[config.mk]
export PLATFORM = ihp-sg13g2
export DESIGN_NAME = packer_2b_to_8b
export DESIGN_NICKNAME = d
export VERILOG_FILES = /design/src/rtl/packer_2b_to_8b.sv
export SDC_FILE = /design/constraint.sdc
export NUM_CORES = 1
export LEC_CHECK = 0
export BUFFER_PORTS_ARGS = -buffer_cell sg13g2_buf_4
export CORE_MARGIN = 24
export CORE_UTILIZATION = 34
export CTS_CLUSTER_SIZE = 5
export DETAILED_ROUTE_END_ITERATION = 8
export REMOVE_ABC_BUFFERS = 1
export SETUP_SLACK_MARGIN = 0.1
export SYNTH_ARGS = -nofsm -noshare
export SYNTH_HDL_FRONTEND = slang
export SYNTH_SLANG_ARGS = --single-unit
[constraint.sdc]
create_clock -name clk -period 1.55 [get_ports clk]
set_input_delay 0.155 -clock clk [delete_from_list [all_inputs] [get_ports clk]]
set_output_delay 0.155 -clock clk [all_outputs]
set_load 0.01 [all_outputs]
[src/rtl/packer_2b_to_8b.sv]
// Packs 2-bit symbols (first symbol in bits [1:0]) into bytes; flush closes a partial word with padding.
// Latency: a completed word shows byte_valid one cycle after the completing edge when the output register is free.
// Backpressure: one held word behind a stalled output register; sym_ready drops while a word is held.
module packer_2b_to_8b #(
    parameter logic [1:0] PAD_VALUE = 2'b00
) (
    input  logic       clk,
    input  logic       reset,
    input  logic [1:0] sym_in,
    input  logic       sym_valid,
    output logic       sym_ready,
    input  logic       flush,
    output logic [7:0] byte_out,
    output logic       byte_valid,
    input  logic       byte_ready,
    output logic       partial,
    output logic [7:0] byte_count
);

    typedef enum logic {
        FILL = 1'b0,
        HOLD = 1'b1
    } state_t;

    state_t     state;
    logic [1:0] slot;
    logic [7:0] acc;
    logic       held_partial;

    logic       accept;
    logic       out_free;
    logic       complete;
    logic       word_partial;
    logic [2:0] filled;
    logic [7:0] word;

    assign sym_ready    = (state == FILL) && !reset;
    assign accept       = sym_valid && sym_ready;
    assign out_free     = !byte_valid || byte_ready;
    assign filled       = {1'b0, slot} + {2'b00, accept};
    assign complete     = (accept && slot == 2'd3) ||
                          (flush && state == FILL && filled != 3'd0);
    // A word that reached four symbols is full even if flush arrived with its last symbol.
    assign word_partial = (filled != 3'd4);

    always_comb begin
        word = acc;
        if (accept) begin
            word[{slot, 1'b0} +: 2] = sym_in;
        end
        if (flush) begin
            for (int i = 0; i < 4; i++) begin
                if (3'(i) >= filled) begin
                    word[2*i +: 2] = PAD_VALUE;
                end
            end
        end
    end

    always_ff @(posedge clk) begin
        if (reset) begin
            state        <= FILL;
            slot         <= 2'd0;
            acc          <= 8'd0;
            held_partial <= 1'b0;
            byte_out     <= 8'd0;
            byte_valid   <= 1'b0;
            partial      <= 1'b0;
            byte_count   <= 8'd0;
        end else begin
            if (byte_valid && byte_ready) begin
                byte_count <= byte_count + 8'd1;
                byte_valid <= 1'b0;
            end
            case (state)
                FILL: begin
                    if (complete) begin
                        slot <= 2'd0;
                        if (out_free) begin
                            byte_out   <= word;
                            partial    <= word_partial;
                            byte_valid <= 1'b1;
                            acc        <= 8'd0;
                        end else begin
                            // Accumulator doubles as the hold buffer: no symbols arrive in HOLD.
                            acc          <= word;
                            held_partial <= word_partial;
                            state        <= HOLD;
                        end
                    end else if (accept) begin
                        acc[{slot, 1'b0} +: 2] <= sym_in;
                        slot                   <= slot + 2'd1;
                    end
                end
                HOLD: begin
                    if (out_free) begin
                        byte_out   <= acc;
                        partial    <= held_partial;
                        byte_valid <= 1'b1;
                        acc        <= 8'd0;
                        state      <= FILL;
                    end
                end
                default: state <= FILL;
            endcase
        end
    end

    a_out_stable: assert property (@(posedge clk) disable iff (reset)
        (byte_valid && !byte_ready) |=> (byte_valid && $stable(byte_out) && $stable(partial)));

    a_hold_no_ready: assert property (@(posedge clk) disable iff (reset)
        (state == HOLD) |-> (!sym_ready && slot == 2'd0));

endmodule

==> results of run 1 <==
-- stage by stage --
step	worst slack (ns)	std cells	power (uW)	hold slack (ns)	cell area [um^2]
finish	0.267	247	1590	0.0889	3630
detailed placement	0.283	236	1190	0.286	3490
floorplan	0.333	200	1140	0.208	3040
CTS	0.275	247	1600	0.0851	3630
global route	0.129	247	1650	0.0731	3630
global placement	0.314	236	1190	0.276	3490
-- metal layers --
layer / vias to the layer above / wire [um]
Metal5: - / 0
Metal4: 0 / 211
Metal3: 42 / 2380
Metal2: 606 / 3030
Metal1: 766 / -
-- area by class of cell --
cell class / count / area [um^2]
Sequential cell: 30 / 1470
Multi-Input combinational cell: 133 / 1320
Tie cell: 30 / 218
Fill cell: 530 / 4860
Timing Repair Buffer: 36 / 443
Inverter: 7 / 38.1
Clock inverter: 2 / 10.9
Clock buffer: 9 / 131
-- logic make-up (layout without fill, tap and decap cells) --
logic type / count (synthesis) / count (layout) / synth area share
AO/OA/AOI/OAI: 39 / 39 / 0.136
XOR/XNOR: 8 / 8 / 0.0389
buffers and inverters: 19 / 54 / 0.0632
flip-flops: 30 / 30 / 0.492
multiplexers: 2 / 2 / 0.0122
other: 1 / 30 / 0.00243
AND/OR/NAND/NOR: 84 / 84 / 0.255
-- cells in the final DEF (no fill, tap or decap), drive strengths merged, types with 6 or more instances in the layout --
master / synthesis / final
a21oi: 16 / 16
inv: 7 / 9
nor2b: 12 / 12
o21ai: 12 / 12
nand2: 9 / 9
nand3: 9 / 9
buf: 12 / 45
xor2: 6 / 6
a221oi: 8 / 8
nor2: 18 / 18
nand2b: 8 / 8
nor3: 15 / 15
tiehi: 1 / 30
dfrbpq: 30 / 30
-- critical path, cell delays in order, from the launching register on --
cell      delay [ns]
dfrbpq_1        0.24
buf_1           0.17
nand4_1         0.36
mux2_1          0.21
nand3_1         0.09
a21oi_1         0.08
-- power groups by stage --
stage,combinational [uW],sequential (uW),clock [uW]
2_1_floorplan,49.9,1090,0
3_3_place_gp,106,1090,0
3_5_place_dp,107,1090,0
4_1_cts,108,1080,418
5_1_grt,120,1080,456
6_report,108,1080,406
-- worst paths after layout --
path	startpoint	end	slack, ns
worst max-delay path	slot[0]	acc[7]	0.27
worst min-delay path	reset	slot[1]	0.09
worst max register to register	slot[0]	acc[7]	0.27
worst min register to register	acc[3]	acc[3]	0.30
-- registers in the layout (all words and copies together), names as in the netlist --
| name | flops |
|---|---|
| byte_valid | 1 |
| byte_out | 8 |
| slot | 2 |
| partial | 1 |
| acc | 8 |
| state | 1 |
| byte_count | 8 |
| held_partial | 1 |
-- cells in the mapped netlist, types with 2 or more instances --
| master | count |
|---|---|
| a21oi_1 | 16 |
| a221oi_1 | 8 |
| a22oi_1 | 2 |
| and2_1 | 2 |
| and3_1 | 2 |
| and4_1 | 2 |
| buf_1 | 5 |
| buf_4 | 4 |
| buf_8 | 2 |
| dfrbpq_1 | 30 |
| inv_1 | 7 |
| mux2_1 | 2 |
| nand2_1 | 9 |
| nand2b_1 | 7 |
| nand3_1 | 9 |
| nand4_1 | 2 |
| nor2_1 | 18 |
| nor2b_1 | 12 |
| nor3_1 | 15 |
| o21ai_1 | 12 |
| xnor2_1 | 2 |
| xor2_1 | 6 |
==> results.ini, run 1 <==
[outcome]
status = completed

[synth]
yosysTopAreaCell = dfrbpq_1
synth_seq_cells = 30
synthTopCellsByArea = dfrbpq_1 49%, a21oi_1 4.9%, nor3_1 4.6%
synthFlopType = dfrbpq_1
syn_area_mm2 = 0.00298
synthDominantCellAreaShare = 0.492
synthCells = 183
yosysWarnings = 1
synth.distinct_cells = 31
ys_seq_area_frac = 0.492
syn_area_per_cell_um2 = 16.3

[global_routing]
track_usage = 0.0410
top_usage_layer = Metal2
grt_pass1_vias = 1425
grt_util_metal2 = 0.111
grt_util_metal4 = 0
grt_pass1_wl_um = 8910
grt_overflow = 0
grt_max_degree = 9
antenna_found_initial = 0
globalRoutemetal3Util = 0.0589

[power]
powerDensity_mw_per_mm2 = 438
power.switching_uw = 261
pwr-share-clk = 0.256
netSwitchingFraction = 0.164
power_leakage_uw = 0.319
power.internal_uw = 1330
pwr-share-seq = 0.677
combPwrFrac = 0.068
peakVddDrop_mv = 2.26

[placed_design]
dpl.hpwl_um = 4280
gp_congestion = 0.496
io_buffers = 25

[timing]
drv_fanout = 0
final-setup-viol-count = 0
post-route-period-util = 0.828
tightestPinTransition_ns = 0.375
relSlewSlack = 0.850
period_needed_ns = 1.28
drv_slew = 0
fin_tns_setup_ns = 0
fmax_mhz = 780
finalHoldViolCount = 0
rsz0062_at_grt = false
skew_ns = 0.00325

[clocking]
cts_root_buf = buf_4
cts_tree = built
cts.path.max_buffers = 2
cts_resized = 0
cts_hold_buf = 0
cts_buffers = 9
insertion_delay_ns = 0.22
cts_setup_buffers = 0
cts-htree-levels = 3
numClockSinks = 30
clk_pin_slew_worst_paths_ns = 0.04

[detailed_routing]
num_vias = 1414
drtIter0Drc = 43
firstDrtPassIters = 4
detail_route.wl_per_cell_um = 22.7
drt-vias-per-instance = 5.72
detail-route-antenna-nets = 0
drc = 0
routed_wl_um = 5620

[critical_path]
reg2reg_depth = 5
cp_max_fo = 6
crit_type = flop to flop
end_kind = flop
worstSetupStartpointType = flop
arrival_ns = 1.38
worstPathRequired_ns = 1.65

[cells_and_area]
fin_util = 0.427
synthToLayoutAreaGrowth_pct = 21.6
drive_gt1_frac = 0.146
fin_nets = 254
num_antenna_cells = 0

[floorplanning]
rows = 24
die_w_um = 142
die_y_um = 142
core_mm2 = 0.00849
tap_cells = 0
io_pins = 26
start_util = 0.351
die-area_mm2 = 0.0201

[worst_hold_path]
hp-class = input port to flop
holdPathStages = 2

[job]
cap_violations = 0

(Power assumes the default switching activity.)
==> inputs of run 2 (changes only) <==
ABC_AREA = 1   (was default)
clock period = 1.05 ns   (was 1.55 ns; I/O delays follow)
==> run 2 against run 1 <==
Effect of this change:
- the flow now finishes with violations (setup timing)
- sequential power rose by 52%
- total power rose by 62%
- setup slack got worse by 0.29 ns
- register-to-register slack got worse by 0.29 ns
- synthesized cell count rose by 17%
- cell area rose by 21%
- critical path depth rose by 4
- hold slack got worse by 0.038 ns
- critical endpoint is now acc[3]
- largest power group unchanged
- highest routed layer unchanged
==> results.ini, run 2 <==
[outcome]
status = finished, violations left
violations = setup timing

[critical_path]
worstPathRequired_ns = 1.15
crit_chain = nor2_2, nand2_2, buf_2, nor2_2, nand2_2, nand2_1, o21ai_1, nand2b_1, a21oi_2
worstSetupStartpointType = flop
slowest_stage = dfrbpq_2
cpPeakStageDelay_ns = 0.20
crit_type = flop to flop
end_kind = flop
cp_max_fo = 5
arrival_ns = 1.18
reg2reg_depth = 9
r2r_slack_ns = -0.03

[synth]
yosysMostFrequentCell = nand2_1
syn_area_per_cell_um2 = 14.1
synth_seq_cells = 30
synthTopCellsByArea = dfrbpq_1 49%, nand2_1 8.9%, nor2_1 7.9%
yosysTopAreaCell = dfrbpq_1
yosysWarnings = 1
yosys-top-cells-count = 37 x nand2_1, 33 x nor2_1, 30 x dfrbpq_1
synth.distinct_cells = 21
syn_area_mm2 = 0.00302
ys_seq_area_frac = 0.486
synthDominantCellAreaShare = 0.486
synthFlopType = dfrbpq_1
synthCells = 215

[detailed_routing]
detail-route-antenna-nets = 0
firstDrtPassIters = 4
wl_metal3_um = 2810
drtIter0Drc = 115
drt-metal2-wl_um = 3690
metal4_length_um = 376
drt-vias-per-instance = 5.08
detail_route.wl_per_cell_um = 20.0
num_vias = 1743
routed_wl_um = 6880
top_layer = Metal4
drc = 0

[floorplanning]
die_w_um = 142
die-area_mm2 = 0.0202
io_pins = 26
tap_cells = 0
start_util = 0.354
die_y_um = 142
rows = 24
core_mm2 = 0.00853

[cells_and_area]
reg_top3 = acc: 8 flops, byte_count: 8 flops, byte_out: 8 flops
final_cell_mix = 49 x buf_1, 36 x buf_4, 30 x tiehi
fillCellCount = 506
fin_nets = 350
final_area_mm2 = 0.00440
synthToLayoutAreaGrowth_pct = 45.8
fin_util = 0.516
drive_gt1_frac = 0.309
final_common_cell = buf_1
num_antenna_cells = 0

[placed_design]
gp_congestion = 0.465
dpl.hpwl_um = 4790
dpl_cell_area_mm2 = 0.00371
io_buffers = 25

[timing]
fin_tns_setup_ns = -0.0580
period_needed_ns = 1.08
fin_ws_ns = -0.0277
tightestPinTransition_ns = 0.189
drv_slew = 0
rsz0062_at_grt = true
finalHoldViolCount = 0
relSlewSlack = 0.925
fmax_mhz = 928
final-setup-viol-count = 4
drv_fanout = 0
post-route-period-util = 1.03
skew_ns = 0.00466

[clocking]
cts-htree-levels = 3
cts_buffers = 9
cts_tree = built
insertion_delay_ns = 0.22
cts_hold_buf = 0
clk_pin_slew_worst_paths_ns = 0.04
cts_root_buf = buf_4
numClockSinks = 30
cts.path.max_buffers = 2

[worst_hold_path]
hp-class = input port to flop
holdPathStages = 2

[global_routing]
grt_max_degree = 9
grt_pass1_wl_um = 10200
track_usage = 0.0467
grt_overflow = 0
antenna_found_initial = 0
grt_pass1_vias = 1640

[power]
power_leakage_uw = 0.282
powerDensity_mw_per_mm2 = 584
finalPower_uw = 2570
peakVddDrop_mv = 11.1

[job]
cap_violations = 0

==> run 2: changes by cell type in the layout (fill, tap and decap cells not counted), sizes merged, moves of 6 or more <==
cell    delta
buf       +58
nand2     +31
nor2      +19
inv       +17
o21ai     +14
nor2b      -8
a221oi     -7
xor2       -6
==> run 2: power by group <==
group	internal, uW	total, uW	switching [uW]
combinational	164	343	179
sequential	1620	1640	23.1
clock	318	591	273
total	2100	2570	475
==> run 2: what timing repair did <==
action,4_1_cts,5_1_grt
resized for setup,23,36
endpoints found under the hold margin,0,0
endpoints found under the setup margin,21,28
setup buffers,24,20
pin swaps,16,33
==> run 2: cell type report <==
type | instances | area, um^2 | area share
Sequential cell | 30 | 1480 | 0.336
Multi-Input combinational cell | 154 | 1440 | 0.328
Timing Repair Buffer | 94 | 969 | 0.220
Tie cell | 30 | 218 | 0.0494
Inverter | 24 | 151 | 0.0342
Clock buffer | 9 | 131 | 0.0297
Clock inverter | 2 | 10.9 | 0.00247
==> run 2: kinds of logic (layout without fill, tap and decap cells) <==
| family | count (synthesis) | after routing | synth area share |
|---|---|---|---|
| and+or+nand+nor | 109 | 109 | 0.294 |
| AOI/OAI and AO/OA | 45 | 45 | 0.140 |
| DFF | 30 | 30 | 0.486 |
| buffers and inverters | 30 | 129 | 0.0769 |
| other | 1 | 30 | 0.00240 |
==> run 2: critical path, delay by kind of cell (launching register included) <==
kind | cells | cell delay [ns]
compound gates | 2 | 0.13
flops | 1 | 0.20
buf+inv | 1 | 0.10
simple gates | 6 | 0.54
==> run 2: path summary, 6_finish.rpt <==
path                                    from      endpoint
worst min-delay path                   reset    byte_valid
worst max-delay path                   state        acc[3]
worst min register to register  held_partial  held_partial
worst max register to register         state        acc[3]
==> run 2: per-layer routing <==
layer | global-route usage | vias to the layer above
Metal1 | - | 946
Metal4 | 0 | 0
Metal3 | 0.0708 | 60
Metal5 | 0 | -
Metal2 | 0.122 | 737
==> run 2: through the flow <==
step / hold WS [ns] / instances / setup WS, ns
floorplan: 0.158 / 238 / -0.0664
global placement: 0.277 / 288 / 0.0405
detailed placement: 0.278 / 288 / -0.0250
CTS: 0.0440 / 323 / 0.0359
global route: 0.0399 / 343 / -0.103
finish: 0.0509 / 343 / -0.0277
==> inputs of run 3 (changes only) <==
CORE_ASPECT_RATIO = 2   (was default)
==> run 3 against run 2 <==
Effect of this change:
- the flow still finishes with violations (setup timing)
- utilization down 1.4 points
- sequential power about the same
- first-iteration DRC count up 17%
==> results.ini, run 3 (synthesis gave the netlist of run 2 again) <==
[critical_path]
cp_max_fo = 7
worstPathRequired_ns = 1.15
arrival_ns = 1.17
reg2reg_depth = 10
timing.rr.start = state
r2r_slack_ns = -0.02
regToRegEndpoint = byte_out[7]
crit_type = flop to flop
end_kind = flop
worstSetupStartpointType = flop

[global_routing]
antenna_found_initial = 0
grt_max_degree = 9
track_usage = 0.0457
grt_overflow = 0
grt_pass1_vias = 1547
grt_pass1_wl_um = 9960

[cells_and_area]
fin_cells = 328
fillCellCount = 538
final_area_mm2 = 0.00428
reg_top3 = acc: 8 flops, byte_count: 8 flops, byte_out: 8 flops
synthToLayoutAreaGrowth_pct = 41.6
seqCellArea_mm2 = 0.00148
fin_nets = 335
drive_gt1_frac = 0.271
multi_input_area_mm2 = 0.00143
final_common_cell = buf_1
fin_util = 0.502
num_antenna_cells = 0
final_cell_mix = 43 x buf_1, 33 x buf_4, 30 x nand2_1, 30 x tiehi

[timing]
tightestPinTransition_ns = 0.210
whs_ns = 0.0878
relSlewSlack = 0.916
fin_ws_ns = -0.0201
final-setup-viol-count = 5
rsz0062_at_grt = true
post-route-period-util = 1.02
period_needed_ns = 1.07
finalHoldViolCount = 0
drv_slew = 0
fmax_mhz = 935
skew_ns = 0.00605
drv_fanout = 0

[job]
cap_violations = 0

[clocking]
cts_root_buf = buf_4
insertion_delay_ns = 0.22
cts-htree-levels = 3
cts_buffers = 9
clk_pin_slew_worst_paths_ns = 0.04
cts_tree = built
cts.path.max_buffers = 2
numClockSinks = 30
cts_hold_buf = 0

[detailed_routing]
firstDrtPassIters = 4
drtIter0Drc = 135
detail_route.wl_per_cell_um = 20.1
num_vias = 1694
drc = 0
routed_wl_um = 6600
detail-route-antenna-nets = 0
drt-vias-per-instance = 5.16

[worst_hold_path]
hold_end = byte_count[0]
min-delay-start = byte_ready
hp-class = input port to flop
holdPathStages = 3

[placed_design]
gp_congestion = 0.464
io_buffers = 25
dpl.hpwl_um = 5070
dpl_cell_area_mm2 = 0.00380
dp.cells = 298

[floorplanning]
die_y_um = 181
rows = 34
start_util = 0.355
io_pins = 26
die-area_mm2 = 0.0208
die_w_um = 115
tap_cells = 0
core_mm2 = 0.00851

[power]
peakVddDrop_mv = 2.72
power_leakage_uw = 0.282
powerDensity_mw_per_mm2 = 600

[outcome]
status = finished, violations left
violations = setup timing

[run 3: changes by cell type in the layout (fill, tap and decap cells not counted), sizes merged]
cell,change
buf,-15
[run 3: power by group]
group	switching (uW)	total, uW	internal [uW]
sequential	21.5	1640	1610
clock	282	601	318
combinational	172	330	158
total	476	2570	2090
[run 3: area by class of cell]
| cell class | instances | area share |
|---|---|---|
| inverters | 24 | 0.0322 |
| multi-input cells | 154 | 0.335 |
| clock inverters | 2 | 0.00255 |
| flip-flops and latches | 30 | 0.345 |
| tie cells | 30 | 0.0509 |
| repair buffers | 79 | 0.204 |
| clock buffers | 9 | 0.0305 |
[run 3: through the flow]
stage	setup slack, ns	TNS [ns]	total power (uW)
after global placement	-0.0474	-0.189	1930
after floorplan	-0.0664	-0.396	1780
final	-0.0201	-0.0741	2570
after CTS	-0.00367	-0.00804	2570
after detailed placement	-0.0596	-0.254	1930
after global routing	-0.107	-1.22	2680
[run 3: how the worst max path moves through the flow]
stage | to | start | slack (ns)
CTS | byte_out[2] | state | -0.004
detailed placement | byte_out[2] | state | -0.06
floorplan | byte_out[7] | state | -0.07
finish | byte_out[7] | state | -0.02
global route | byte_out[2] | state | -0.11
global placement | byte_out[2] | state | -0.05
[run 3: repair_timing]
action,in CTS,in global routing
pin swaps,16,16
cloned,0,0
setup buffers,12,7
gates resized for setup,23,20
setup endpoints to repair,23,26
[run 3: critical path: stages, from the launching register on]
cell and delay [ns]:
dfrbpq_2 0.20, nor2_2 0.07, nand2_2 0.11, a21oi_2 0.10, nor2_2 0.06, nor2_2 0.08
buf_8 0.10, buf_1 0.08, nand2_1 0.05, a21oi_1 0.07, nor2_1 0.04
[run 3: metal layers]
layer   wire, um  track usage
Metal5         0            0
Metal4       458            0
Metal3      2190       0.0561
Metal2      3960        0.134
